`config.mk`:
```
export PLATFORM = asap7
export DESIGN_NAME = addsub_sched
export DESIGN_NICKNAME = d
export VERILOG_FILES = /design/src/rtl/addsub_sched_pkg.sv /design/src/rtl/addsub_sched_fifo.sv /design/src/rtl/addsub_sched.sv
export SDC_FILE = /design/constraint.sdc
export NUM_CORES = 1
export LEC_CHECK = 0
export BUFFER_PORTS_ARGS = -buffer_cell BUFx2_ASAP7_75t_R
export CORE_AREA = 3 3 11.8 12
export CORNER = BC
export DETAILED_ROUTE_END_ITERATION = 10
export DIE_AREA = 0 0 14.8 15
export PLACE_DENSITY = 0.85
export SLEW_MARGIN = 25
export SYNTH_ARGS = -nofsm -noshare
export SYNTH_HDL_FRONTEND = slang
export SYNTH_HIERARCHICAL = 1
export SYNTH_MINIMUM_KEEP_SIZE = 0
export SYNTH_SLANG_ARGS = --single-unit
```
`constraint.sdc`:
```
# times in ps, capacitances in fF
create_clock -name clk -period 243 [get_ports clk]
set_input_delay 48.6 -clock clk [delete_from_list [all_inputs] [get_ports clk]]
set_output_delay 48.6 -clock clk [all_outputs]
set_load 1 [all_outputs]
```
`src/rtl/addsub_sched_pkg.sv`:
```
// Shared constants and types for the poly_addsub command scheduler.
package addsub_sched_pkg;

  // Operation select driven to poly_addsub on au_mode.
  localparam logic MODE_ADD = 1'b0;
  localparam logic MODE_SUB = 1'b1;

  // Start-to-done latency of poly_addsub in clock cycles.
  localparam int ADDSUB_LATENCY = 259;

  // Default watchdog: cycles spent waiting for done before aborting.
  // Must stay above ADDSUB_LATENCY so a healthy unit never trips it.
  localparam int SCHED_TIMEOUT = 320;

  // Executor states.
  typedef enum logic [1:0] {
    S_IDLE  = 2'd0,
    S_ISSUE = 2'd1,
    S_WAIT  = 2'd2,
    S_RESP  = 2'd3
  } exec_state_e;

endpackage

```
`src/rtl/addsub_sched_fifo.sv`:
```
// Synchronous command FIFO for the addsub scheduler. Pointers wrap modulo
// DEPTH (power of two); count runs 0..DEPTH. A push while full or a pop
// while empty is ignored. count_next_o exposes the next-state occupancy so
// the owner can register status flags without an extra cycle of lag.
module addsub_sched_fifo
  import addsub_sched_pkg::*;
#(
  parameter int DEPTH = 4,
  parameter int WIDTH = 5
) (
  input  logic                    clk,
  input  logic                    rst_n,
  input  logic                    push_i,
  input  logic [WIDTH-1:0]        wdata_i,
  input  logic                    pop_i,
  output logic [WIDTH-1:0]        rdata_o,
  output logic                    full_o,
  output logic                    empty_o,
  output logic [$clog2(DEPTH):0]  count_o,
  output logic [$clog2(DEPTH):0]  count_next_o
);

  localparam int PTR_W = $clog2(DEPTH);
  localparam int CNT_W = PTR_W + 1;

  logic [WIDTH-1:0] mem_q [DEPTH];
  logic [PTR_W-1:0] wr_ptr_q;
  logic [PTR_W-1:0] rd_ptr_q;
  logic [CNT_W-1:0] count_q;
  logic [CNT_W-1:0] count_d;
  logic             push_ok_s;
  logic             pop_ok_s;

  // Status flags, qualified push/pop and next occupancy.
  always_comb begin
    full_o    = (count_q == CNT_W'(DEPTH));
    empty_o   = (count_q == {CNT_W{1'b0}});
    push_ok_s = push_i && !full_o;
    pop_ok_s  = pop_i && !empty_o;
    case ({push_ok_s, pop_ok_s})
      2'b10:   count_d = count_q + CNT_W'(1);
      2'b01:   count_d = count_q - CNT_W'(1);
      default: count_d = count_q;
    endcase
  end

  // Pointer and occupancy registers; reset empties the FIFO.
  always_ff @(posedge clk or negedge rst_n) begin
    if (!rst_n) begin
      wr_ptr_q <= {PTR_W{1'b0}};
      rd_ptr_q <= {PTR_W{1'b0}};
      count_q  <= {CNT_W{1'b0}};
    end else begin
      if (push_ok_s) begin
        wr_ptr_q <= wr_ptr_q + PTR_W'(1);
      end
      if (pop_ok_s) begin
        rd_ptr_q <= rd_ptr_q + PTR_W'(1);
      end
      count_q <= count_d;
    end
  end

  // Entry storage; cleared on reset so no stale command survives it.
  always_ff @(posedge clk or negedge rst_n) begin
    if (!rst_n) begin
      for (int i = 0; i < DEPTH; i++) begin
        mem_q[i] <= {WIDTH{1'b0}};
      end
    end else if (push_ok_s) begin
      mem_q[wr_ptr_q] <= wdata_i;
    end
  end

  assign rdata_o      = mem_q[rd_ptr_q];
  assign count_o      = count_q;
  assign count_next_o = count_d;

endmodule

```
`src/rtl/addsub_sched.sv`:
```
// addsub_sched: shares one poly_addsub unit between two requesters.
// Requests are granted round-robin into a small FIFO; a single executor pops
// one command at a time, pulses au_start, waits for au_done (or a watchdog
// timeout) and returns a tagged completion on the shared response bus.
module addsub_sched
  import addsub_sched_pkg::*;
#(
  parameter int DEPTH   = 4,
  parameter int TAG_W   = 3,
  parameter int TIMEOUT = SCHED_TIMEOUT
) (
  input  logic                   clk,
  input  logic                   rst_n,
  input  logic                   r0_valid,
  output logic                   r0_ready,
  input  logic                   r0_mode,
  input  logic [TAG_W-1:0]       r0_tag,
  input  logic                   r1_valid,
  output logic                   r1_ready,
  input  logic                   r1_mode,
  input  logic [TAG_W-1:0]       r1_tag,
  output logic                   rsp_valid,
  output logic                   rsp_src,
  output logic [TAG_W-1:0]       rsp_tag,
  output logic                   rsp_err,
  output logic                   au_start,
  output logic                   au_mode,
  input  logic                   au_done,
  input  logic                   au_busy,
  output logic                   sched_busy,
  output logic [$clog2(DEPTH):0] fifo_count
);

  localparam int CNT_W = $clog2(DEPTH) + 1;
  localparam int ENT_W = 2 + TAG_W;
  localparam int TMR_W = $clog2(TIMEOUT);
  localparam logic [TMR_W-1:0] TMR_LAST = TMR_W'(TIMEOUT - 1);

  // Arbitration
  logic             rr_q;
  logic             rr_d;
  logic             gnt0_s;
  logic             gnt1_s;
  logic             push_s;
  logic [ENT_W-1:0] push_data_s;

  // FIFO
  logic             pop_s;
  logic [ENT_W-1:0] head_s;
  logic             fifo_full_s;
  logic             fifo_empty_s;
  logic [CNT_W-1:0] count_s;
  logic [CNT_W-1:0] count_next_s;

  // Executor
  exec_state_e      state_q;
  exec_state_e      state_d;
  logic [TMR_W-1:0] timer_q;
  logic [TMR_W-1:0] timer_d;
  logic             cur_src_q;
  logic             cur_src_d;
  logic             cur_mode_q;
  logic             cur_mode_d;
  logic [TAG_W-1:0] cur_tag_q;
  logic [TAG_W-1:0] cur_tag_d;
  logic             cur_err_q;
  logic             cur_err_d;

  // Registered outputs
  logic             rsp_valid_q;
  logic             rsp_src_q;
  logic [TAG_W-1:0] rsp_tag_q;
  logic             rsp_err_q;
  logic             au_start_q;
  logic             sched_busy_q;

  // Grant at most one requester per cycle; the pointer only moves on a
  // contested cycle. Ready uses the current full flag even if a pop is due.
  always_comb begin
    gnt0_s = 1'b0;
    gnt1_s = 1'b0;
    rr_d   = rr_q;
    if (fifo_full_s) begin
      gnt0_s = 1'b0;
      gnt1_s = 1'b0;
    end else if (r0_valid && r1_valid) begin
      if (rr_q == 1'b0) begin
        gnt0_s = 1'b1;
      end else begin
        gnt1_s = 1'b1;
      end
      rr_d = ~rr_q;
    end else if (r0_valid) begin
      gnt0_s = 1'b1;
    end else if (r1_valid) begin
      gnt1_s = 1'b1;
    end else begin
      gnt0_s = 1'b0;
      gnt1_s = 1'b0;
    end
  end

  // Entry layout is {src, mode, tag}.
  assign push_s      = gnt0_s | gnt1_s;
  assign push_data_s = gnt1_s ? {1'b1, r1_mode, r1_tag} : {1'b0, r0_mode, r0_tag};
  assign r0_ready    = gnt0_s;
  assign r1_ready    = gnt1_s;

  // Round-robin pointer.
  always_ff @(posedge clk or negedge rst_n) begin
    if (!rst_n) begin
      rr_q <= 1'b0;
    end else begin
      rr_q <= rr_d;
    end
  end

  addsub_sched_fifo #(
    .DEPTH (DEPTH),
    .WIDTH (ENT_W)
  ) u_fifo (
    .clk          (clk),
    .rst_n        (rst_n),
    .push_i       (push_s),
    .wdata_i      (push_data_s),
    .pop_i        (pop_s),
    .rdata_o      (head_s),
    .full_o       (fifo_full_s),
    .empty_o      (fifo_empty_s),
    .count_o      (count_s),
    .count_next_o (count_next_s)
  );

  // Executor next state: pop, issue, wait for done or timeout, respond.
  // After a timeout the unit may still be busy, so IDLE waits on au_busy.
  always_comb begin
    state_d    = state_q;
    timer_d    = timer_q;
    cur_src_d  = cur_src_q;
    cur_mode_d = cur_mode_q;
    cur_tag_d  = cur_tag_q;
    cur_err_d  = cur_err_q;
    pop_s      = 1'b0;
    case (state_q)
      S_IDLE: begin
        if (!fifo_empty_s && !au_busy) begin
          pop_s      = 1'b1;
          cur_src_d  = head_s[ENT_W-1];
          cur_mode_d = head_s[ENT_W-2];
          cur_tag_d  = head_s[TAG_W-1:0];
          state_d    = S_ISSUE;
        end else begin
          state_d = S_IDLE;
        end
      end
      S_ISSUE: begin
        timer_d = {TMR_W{1'b0}};
        state_d = S_WAIT;
      end
      S_WAIT: begin
        if (au_done) begin
          cur_err_d = 1'b0;
          state_d   = S_RESP;
        end else if (timer_q == TMR_LAST) begin
          cur_err_d = 1'b1;
          state_d   = S_RESP;
        end else begin
          timer_d = timer_q + TMR_W'(1);
        end
      end
      S_RESP: begin
        state_d = S_IDLE;
      end
      default: begin
        state_d = S_IDLE;
      end
    endcase
  end

  // Executor state, watchdog timer and current-command registers.
  always_ff @(posedge clk or negedge rst_n) begin
    if (!rst_n) begin
      state_q    <= S_IDLE;
      timer_q    <= {TMR_W{1'b0}};
      cur_src_q  <= 1'b0;
      cur_mode_q <= 1'b0;
      cur_tag_q  <= {TAG_W{1'b0}};
      cur_err_q  <= 1'b0;
    end else begin
      state_q    <= state_d;
      timer_q    <= timer_d;
      cur_src_q  <= cur_src_d;
      cur_mode_q <= cur_mode_d;
      cur_tag_q  <= cur_tag_d;
      cur_err_q  <= cur_err_d;
    end
  end

  // Output registers, loaded from next-state so pulses align with the state.
  always_ff @(posedge clk or negedge rst_n) begin
    if (!rst_n) begin
      rsp_valid_q  <= 1'b0;
      rsp_src_q    <= 1'b0;
      rsp_tag_q    <= {TAG_W{1'b0}};
      rsp_err_q    <= 1'b0;
      au_start_q   <= 1'b0;
      sched_busy_q <= 1'b0;
    end else begin
      rsp_valid_q  <= (state_d == S_RESP);
      au_start_q   <= (state_d == S_ISSUE);
      sched_busy_q <= (count_next_s != {CNT_W{1'b0}}) || (state_d != S_IDLE);
      if (state_d == S_RESP) begin
        rsp_src_q <= cur_src_d;
        rsp_tag_q <= cur_tag_d;
        rsp_err_q <= cur_err_d;
      end else begin
        rsp_src_q <= rsp_src_q;
        rsp_tag_q <= rsp_tag_q;
        rsp_err_q <= rsp_err_q;
      end
    end
  end

  assign rsp_valid  = rsp_valid_q;
  assign rsp_src    = rsp_src_q;
  assign rsp_tag    = rsp_tag_q;
  assign rsp_err    = rsp_err_q;
  assign au_start   = au_start_q;
  assign au_mode    = cur_mode_q;
  assign sched_busy = sched_busy_q;
  assign fifo_count = count_s;

endmodule

```
==> results.sh, run 1 <==
export IMPL_outcome="finished, final reports clean"
export IMPL_clk_path_buf_depth=2
export IMPL_grt_pass1_vias=2485
export IMPL_vdd_drop_max_mv=8.955
export IMPL_rsz0062_at_grt="no"
export IMPL_cts_buffers_inserted=5
export IMPL_use_m4_pct=2.084
export IMPL_whs_ps=23.62
export IMPL_post_route_drc_count=0
export IMPL_seq_area_frac_synth_pct=48.51
export IMPL_power_density_nw_per_um2=35030
export IMPL_multiInputGateArea_um2=17.89
export IMPL_required_ps=282
export IMPL_initial_core_util_pct=53.76
export IMPL_dp_hpwl_um=547.9
export IMPL_setup_viol=0
export IMPL_reg2reg_from="u_fifo/count_o[0]"
export IMPL_antenna_left=0
export IMPL_rows=32
export IMPL_clk_pin_slew_worst_paths_ps=34
export IMPL_io_pin_count=28
export IMPL_finalMaxSlewViolations=0
export IMPL_first_iter_violations=55
export IMPL_fin_ws_ps=8.060
export IMPL_gr_usage_m3_pct=7.966
export IMPL_regArea_um2=19.71
export IMPL_dr_total_vias=2637
export IMPL_busiest_layer="M2"
export IMPL_area_delta_synth_final_pct=17.73
export IMPL_crit_path_start_kind="flop"
export IMPL_holdPathEnd="au_start"
export IMPL_diodes=0
export IMPL_grt_usage_pct=3.946
export IMPL_finClkSkew_ps=5.673
export IMPL_dpl_worst_slack_ps=13.24
export IMPL_die_x_um=14.80
export IMPL_dpl_cell_area_um2=46.52
export IMPL_finalCriticalPeriod_ps=234.9
export IMPL_mostFrequentLayoutCells="DFFASRHQNx1 (52), TIEHIx1 (52), AO21x1 (36), INVx1 (35), BUFx2 (32)"
export IMPL_hp_start="au_busy"
export IMPL_crit_arrival_ps=274
export IMPL_cts_tree="done"
export IMPL_nets=382
export IMPL_post_route_period_util_pct=96.68
export IMPL_synth_distinct_cells=34
export IMPL_finalWirelength_um=700
export IMPL_worst_pin_slew_ps=183.4
export IMPL_whs_path_depth=3
export IMPL_synth_comb_area_leader="compound AO/OA/AOI/OAI gates"
export IMPL_grt_pass1_wl_um=1171
export IMPL_path_class="flop to flop"
export IMPL_synth_xor_area_share_pct=3.552
export IMPL_tns_ps=0
export IMPL_die_y_um=15
export IMPL_yosys_warnings=33
export IMPL_synth_top_cells_by_area="DFFASRHQNx1 (49%), AO21x1 (8.0%), NAND2x1 (4.5%)"
export IMPL_endpoint_kind="flop"
export IMPL_max_slew_margin_pct=42.69
export IMPL_gp_congestion=0.5195
export IMPL_cts_sink_count=52
export IMPL_hold_class="primary input to flop"
export IMPL_r2r_setup_slack_ps=8
export IMPL_core_area_um2=75.58
export IMPL_reg2reg_to="sched_busy"
export IMPL_critPathMaxFanout=5
export IMPL_netlist_instances=280
export IMPL_dp_cells=421
export IMPL_ys_ff_latch=52
export IMPL_synth_fa_ha_area_share_pct=0
export IMPL_synth_top_area_cell="DFFASRHQNx1"
export IMPL_grt_max_degree=53
export IMPL_use_m2_pct=8.352
export IMPL_cts_hold_buf=0
export IMPL_fill_cells=433
export IMPL_cts_root_buffer="BUFx2"
export IMPL_synth_cell_area_um2=40.63
export IMPL_grt_overflow=0
export IMPL_fmax_mhz=4256
export IMPL_final_util_pct=63.29
export IMPL_r2r_cells=9
export IMPL_routedWlPerCell_um=1.617
export IMPL_stdcell_area_um2=47.84
export IMPL_htree_levels=2
export IMPL_drv_cap=0
export IMPL_p_total_mw=1.676
export IMPL_synth_compound_area_share_pct=20.17
export IMPL_fin_cells=433
export IMPL_firstDrtPassIters=2
export IMPL_dieArea_um2=222.0
export IMPL_clk_latency_ps=44
export IMPL_layout_drive_gt1_share_pct=30.89
export IMPL_io_buffers=27
export IMPL_p_leak_nw=22.10
export IMPL_finalHoldViolCount=0
export IMPL_yosysTopAreaCellShare_pct=48.51
export IMPL_viasPerCell=6.090
export IMPL_yosys_area_share_simple_pct=20.13
export IMPL_synth_area_per_cell_um2=0.1451
## report_power, final
group,switching [mW],internal [mW]
registers,0.0992,0.496
clock network,0.106,0.0883
logic,0.431,0.455
total,0.636,1.04
## layout make-up
type,instances,share of cell area (%)
multi-input combinational,174,37.40
tap,64,3.901
clock buffer,7,1.737
inverter,41,3.932
sequential,52,41.21
timing repair buffer,42,6.858
clock inverter,1,0.2133
tie,52,4.755
## synth_stat cells (all sizes together)
master and n:
TIEHI 2, AND5 2, NAND3 1, OA21 10, OAI21 3, XOR2 4
AOI221 2, OR4 3, OR2 1, OR5 3, AND2 14, AOI211 1
NAND2 22, INV 41, DFFASRHQN 52, AO21 42, AO221 1, OR3 10
OA211 10, AND3 13, NOR2 17, AOI21 10, BUF 11, XNOR2 5
## how the worst max path moves through the flow
stage	depth (start not counted)	endpoint	startpoint	slack, ps
CTS	7	r1_ready	u_fifo/count_o[0]	5
finish	9	sched_busy	u_fifo/count_o[0]	8
detailed placement	11	u_fifo/mem_q[12]	u_fifo/count_o[1]	13
global placement	11	u_fifo/mem_q[12]	u_fifo/count_o[1]	18
floorplan	10	sched_busy	u_fifo/count_o[0]	-1
global route	7	r1_ready	u_fifo/count_o[1]	0.6
## logic make-up (layout without fill, tap and decap cells)
kind of cell / after synthesis / in the layout
other: 2 / 52
buffers and inverters: 52 / 91
XOR/XNOR: 9 / 9
AO/OA/AOI/OAI: 79 / 79
AND/OR/NAND/NOR: 86 / 86
flip-flops: 52 / 52
## flip-flops by register name (all words and copies together), names as in the netlist, 2 cells and up
signal	cells
cur_tag_q	3
rsp_tag	3
state_q	2
timer_q	9
u_fifo/count_o	3
u_fifo/mem_q	20
u_fifo/rd_ptr_q	2
u_fifo/wr_ptr_q	2
## worst max-delay path, cell delays in order, from the launching register on
cell and delay [ps]:
DFFASRHQNx1 55, BUFx3 19, AND3x2 15, OR4x1 31, INVx2 12, INVx1 15
OR3x1 23, AND3x1 13, AO21x1 18, OR5x1 29
## layer usage
| metal | vias to the layer above | wire [µm] |
|---|---|---|
| M1 | 1050 | - |
| M2 | 1434 | 244 |
| M3 | 136 | 361 |
| M4 | 17 | 85 |
| M5 | 0 | 10 |
| M6 | 0 | 0 |
| M7 | - | 0 |
## timing repair
action                                  CTS  global route
setup buffers                             3             1
gates resized for setup                   2             0
hold endpoints to repair                  0             0
pin swaps                                 1             1
endpoints found under the setup margin    1             1
Power figures use the tool's default switching activity.
==> inputs of run 2 (changes only) <==
Settings changed: BUFFER_PORTS_ARGS -buffer_cell BUFx2_ASAP7_75t_R to -buffer_cell BUFx4_ASAP7_75t_R, MAX_ROUTING_LAYER from default to M5.
==> results.sh, run 2 (synthesis gave the netlist of run 1 again) <==
export IMPL_grt_overflow=0
export IMPL_largest_register="u_fifo/mem_q"
export IMPL_critPathMaxFanout=3
export IMPL_cts_tree="done"
export IMPL_fin_ws_ps=8.689
export IMPL_grt_pass1_wl_um=1175
export IMPL_dr_total_vias=2684
export IMPL_largest_reg_flops=20
export IMPL_mostFrequentLayoutCells="DFFASRHQNx1 (52), TIEHIx1 (52), AO21x1 (36), INVx1 (35), BUFx4 (27)"
export IMPL_gp_congestion=0.5687
export IMPL_io_pin_count=28
export IMPL_rows=32
export IMPL_wl_m2_um=255
export IMPL_initial_core_util_pct=53.76
export IMPL_nets=384
export IMPL_viasPerCell=6.184
export IMPL_p_sw_share_pct=38.08
export IMPL_dieArea_um2=222.0
export IMPL_area_delta_synth_final_pct=19.52
export IMPL_final_util_pct=64.26
export IMPL_htree_levels=2
export IMPL_worst_pin_slew_ps=105.6
export IMPL_finalCriticalPeriod_ps=234.3
export IMPL_layout_drive_gt1_share_pct=31.08
export IMPL_clk_pin_slew_worst_paths_ps=34
export IMPL_power_density_nw_per_um2=34490
export IMPL_fin_cells=434
export IMPL_seqPwrFrac_pct=36.0
export IMPL_die_x_um=14.80
export IMPL_hold_class="primary input to asynchronous set/reset pin"
export IMPL_required_ps=194
export IMPL_p_switching_uw=637.8
export IMPL_finalMaxSlewViolations=0
export IMPL_cp_slowest_cell="DFFASRHQNx1"
export IMPL_first_iter_violations=52
export IMPL_p_int_mw=1.037
export IMPL_wl_m3_um=374
export IMPL_route_m4_wl_um=84
export IMPL_clk_latency_ps=42
export IMPL_clkPwrFrac_pct=9.5
export IMPL_dpl_worst_slack_ps=13.54
export IMPL_outcome="finished, final reports clean"
export IMPL_core_area_um2=75.58
export IMPL_endpoint_kind="primary output"
export IMPL_fmax_mhz=4268
export IMPL_grt_max_degree=53
export IMPL_routedWlPerCell_um=1.668
export IMPL_setup_viol=0
export IMPL_rsz0062_at_grt="no"
export IMPL_clk_path_buf_depth=2
export IMPL_cts_hold_buf=0
export IMPL_finalWirelength_um=724
export IMPL_post_route_drc_count=0
export IMPL_dp_cells=420
export IMPL_diodes=0
export IMPL_p_leak_nw=22.92
export IMPL_grt_usage_pct=5.186
export IMPL_antenna_left=0
export IMPL_io_buffers=27
export IMPL_p_total_mw=1.675
export IMPL_cp_cell_sequence="NAND2x2, NOR2x2, INVx2, NAND2x1, AO21x2, INVx3, BUFx4"
export IMPL_grt_pass1_vias=2442
export IMPL_p_comb_share_pct=54.5
export IMPL_dp_hpwl_um=568.6
export IMPL_crit_path_start_kind="flop"
export IMPL_crit_arrival_ps=186
export IMPL_firstDrtPassIters=4
export IMPL_finalHoldViolCount=0
export IMPL_cts_sink_count=52
export IMPL_post_route_period_util_pct=96.42
export IMPL_reg_top3="u_fifo/mem_q (20), timer_q (9)"
export IMPL_finClkSkew_ps=4.602
export IMPL_cts_buffers_inserted=5
export IMPL_max_slew_margin_pct=67.00
export IMPL_die_y_um=15
export IMPL_whs_ps=12.39
export IMPL_drv_cap=0
export IMPL_path_class="flop to primary output"
export IMPL_cp_slowest_stage_delay_ps=53
export IMPL_vdd_drop_max_mv=8.474
export IMPL_cts_root_buffer="BUFx2"
[run 2: path summary, 6_finish.rpt]
| check | to | start | slack [ps] | cells after the start |
|---|---|---|---|---|
| max | r1_ready | u_fifo/count_o[1] | 9 | 7 |
| min | timer_q[0] | rst_n | 12 | 1 |
| max reg2reg | sched_busy | u_fifo/count_o[0] | 9 | 9 |
| min reg2reg | rsp_err | rsp_err | 41 | 1 |
| max in group asynchronous | u_fifo/count_o[1] | rst_n | 197 | 1 |
| min in group clk | au_start | au_busy | 28 | 3 |
[run 2: final cells by class]
| cell class | instances | area, µm² |
|---|---|---|
| clock inverter | 1 | 0.08748 |
| timing repair buffer | 44 | 4.243 |
| inverter | 41 | 1.895 |
| clock buffer | 6 | 0.5978 |
| fill | 376 | 27.02 |
| tie | 52 | 2.274 |
| sequential | 52 | 19.71 |
| multi-input combinational | 174 | 17.89 |
| tap | 64 | 1.866 |
[run 2: metal layers]
metal / share of wire (%) / global-route usage (%)
M6: 0 / -
M5: 1.2 / 0.6952
M2: 35 / 8.096
M4: 12 / 2.120
M7: 0 / -
M3: 52 / 8.379
[run 2: timing repair]
item	in CTS	in global routing
setup buffers	3	4
endpoints found under the setup margin	1	1
pin swaps	1	1
gates resized for setup	3	0
[run 2: power by group through the flow]
stage,logic (mW),clock network [mW],registers (mW)
2_1_floorplan,0.767,0,0.600
6_report,0.912,0.159,0.603
3_3_place_gp,0.877,0,0.612
4_1_cts,0.907,0.162,0.604
3_5_place_dp,0.888,0,0.616
5_1_grt,0.955,0.169,0.612
[run 2: per-stage QoR]
step | setup TNS (ps) | area [µm²]
4_1_cts | 0 | 48.22
5_1_grt | 0 | 48.57
3_5_place_dp | 0 | 47.22
2_1_floorplan | -1.145 | 42.94
6_report | 0 | 48.57
3_3_place_gp | 0 | 47.22
[run 2: worst max-delay path: cells and delay by family (launching register included)]
kind | cells | cell delay (ps)
compound gates | 1 | 21
flops | 1 | 53
simple gates | 3 | 34
buf+inv | 3 | 33
==> inputs of run 3 (changes only) <==
==> constraint.sdc (replaced) <==
# times in ps, capacitances in fF
create_clock -name clk -period 243 [get_ports clk]
set_input_delay 72.9 -clock clk [delete_from_list [all_inputs] [get_ports clk]]
set_output_delay 72.9 -clock clk [all_outputs]
set_load 1 [all_outputs]
==> results.sh, run 3 (synthesis gave the netlist of run 1 again) <==
export IMPL_reg_top3="u_fifo/mem_q (20), timer_q (9)"
export IMPL_grt_overflow=0
export IMPL_routedWlPerCell_um=1.602
export IMPL_largest_register="u_fifo/mem_q"
export IMPL_drv_cap=0
export IMPL_rsz0062_at_grt="yes"
export IMPL_core_area_um2=75.58
export IMPL_outcome="finished with violations"
export IMPL_required_ps=170
export IMPL_post_route_period_util_pct=103.9
export IMPL_initial_core_util_pct=53.76
export IMPL_tns_ps=-16.76
export IMPL_critPathMaxFanout=3
export IMPL_layout_drive_gt1_share_pct=31.54
export IMPL_wl_m3_um=356
export IMPL_power_density_nw_per_um2=34450
export IMPL_final_util_pct=64.51
export IMPL_area_delta_synth_final_pct=19.99
export IMPL_r2r_cells=10
export IMPL_htree_levels=2
export IMPL_grt_usage_pct=4.973
export IMPL_crit_path_start_kind="flop"
export IMPL_crit_arrival_ps=180
export IMPL_clk_pin_slew_worst_paths_ps=31
export IMPL_path_class="flop to primary output"
export IMPL_cts_tree="done"
export IMPL_endpoint_kind="primary output"
export IMPL_cts_root_buffer="BUFx2"
export IMPL_post_route_drc_count=0
export IMPL_first_iter_violations=86
export IMPL_dpl_cell_area_um2=47.22
export IMPL_grt_max_degree=53
export IMPL_p_leak_nw=23.16
export IMPL_route_m4_wl_um=72
export IMPL_dp_hpwl_um=541.5
export IMPL_fmax_mhz=3960
export IMPL_grt_pass1_vias=2467
export IMPL_use_m2_pct=8.143
export IMPL_finalHoldViolCount=0
export IMPL_wl_m2_um=259
export IMPL_critPathBufInv=3
export IMPL_io_buffers=27
export IMPL_grt_pass1_wl_um=1138
export IMPL_hold_class="primary input to asynchronous set/reset pin"
export IMPL_die_y_um=15
export IMPL_gr_usage_m3_pct=7.647
export IMPL_nets=385
export IMPL_finalCriticalPeriod_ps=252.5
export IMPL_path_delay_family="flip-flops"
export IMPL_clk_latency_ps=42
export IMPL_p_total_mw=1.680
export IMPL_finalMaxSlewViolations=0
export IMPL_dr_total_vias=2623
export IMPL_firstDrtPassIters=2
export IMPL_setup_viol=2
export IMPL_stdcell_area_um2=48.76
export IMPL_finalWirelength_um=697
export IMPL_diodes=0
export IMPL_cp_depth=7
export IMPL_mostFrequentLayoutCells="DFFASRHQNx1 (52), TIEHIx1 (52), AO21x1 (37), INVx1 (33), BUFx4 (25)"
export IMPL_cts_hold_buf=0
export IMPL_clk_path_buf_depth=2
export IMPL_worst_pin_slew_ps=104.5
export IMPL_max_slew_margin_pct=67.33
export IMPL_cp_slowest_stage_delay_ps=53
export IMPL_dp_cells=420
export IMPL_use_m4_pct=2.156
export IMPL_io_pin_count=28
export IMPL_finClkSkew_ps=4.330
export IMPL_vdd_drop_max_mv=10.16
export IMPL_viasPerCell=6.030
export IMPL_antenna_left=0
export IMPL_gp_congestion=0.5623
export IMPL_fin_ws_ps=-9.506
export IMPL_critical_path_most_common_cell="INVx2"
export IMPL_dieArea_um2=222.0
export IMPL_die_x_um=14.80
export IMPL_rows=32
export IMPL_largest_reg_flops=20
export IMPL_whs_ps=39.23
export IMPL_cts_buffers_inserted=5
export IMPL_cts_sink_count=52
export IMPL_violations="negative setup slack"
export IMPL_cp_slowest_cell="DFFASRHQNx1"
export IMPL_busiest_layer="M2"
export IMPL_cp_cell_sequence="NAND2x2, NOR2x2, INVx2, NAND2x1, AO21x1, INVx2, BUFx6f"
export IMPL_fin_cells=435
export IMPL_dpl_worst_slack_ps=8.343
[run 3: worst paths after layout]
check	slack, ps	start	end
max	-10	u_fifo/count_o[1]	r1_ready
min	39	rst_n	timer_q[2]
max reg2reg	3	u_fifo/count_o[0]	sched_busy
min reg2reg	40	rsp_err	rsp_err
max in group asynchronous	170	rst_n	u_fifo/mem_q[19]
min in group clk	40	rsp_err	rsp_err
[run 3: area by class of cell]
cell class | count | area, µm²
clock buffers | 7 | 0.6707
flip-flops and latches | 52 | 19.71
tie cells | 52 | 2.274
well taps | 64 | 1.866
repair buffers | 45 | 4.447
inverters | 41 | 1.910
multi-input cells | 174 | 17.88
fillers | 388 | 26.83
[run 3: per-layer routing]
metal | part of all wire (%) | up-vias
M1 | - | 1055
M2 | 37 | 1443
M3 | 51 | 110
M4 | 10 | 15
M5 | 1.3 | 0
M6 | 0 | 0
M7 | 0 | -
[run 3: timing repair]
item | in CTS | in global routing
setup buffers | 5 | 3
endpoints found under the setup margin | 2 | 2
gates cloned | 0 | 0
pin swaps | 1 | 3
gates resized for setup | 4 | 4
[run 3: power breakdown]
group          switching (mW)  internal [mW]
Sequential              0.106          0.496
Clock                  0.0957         0.0613
Combinational           0.429          0.491
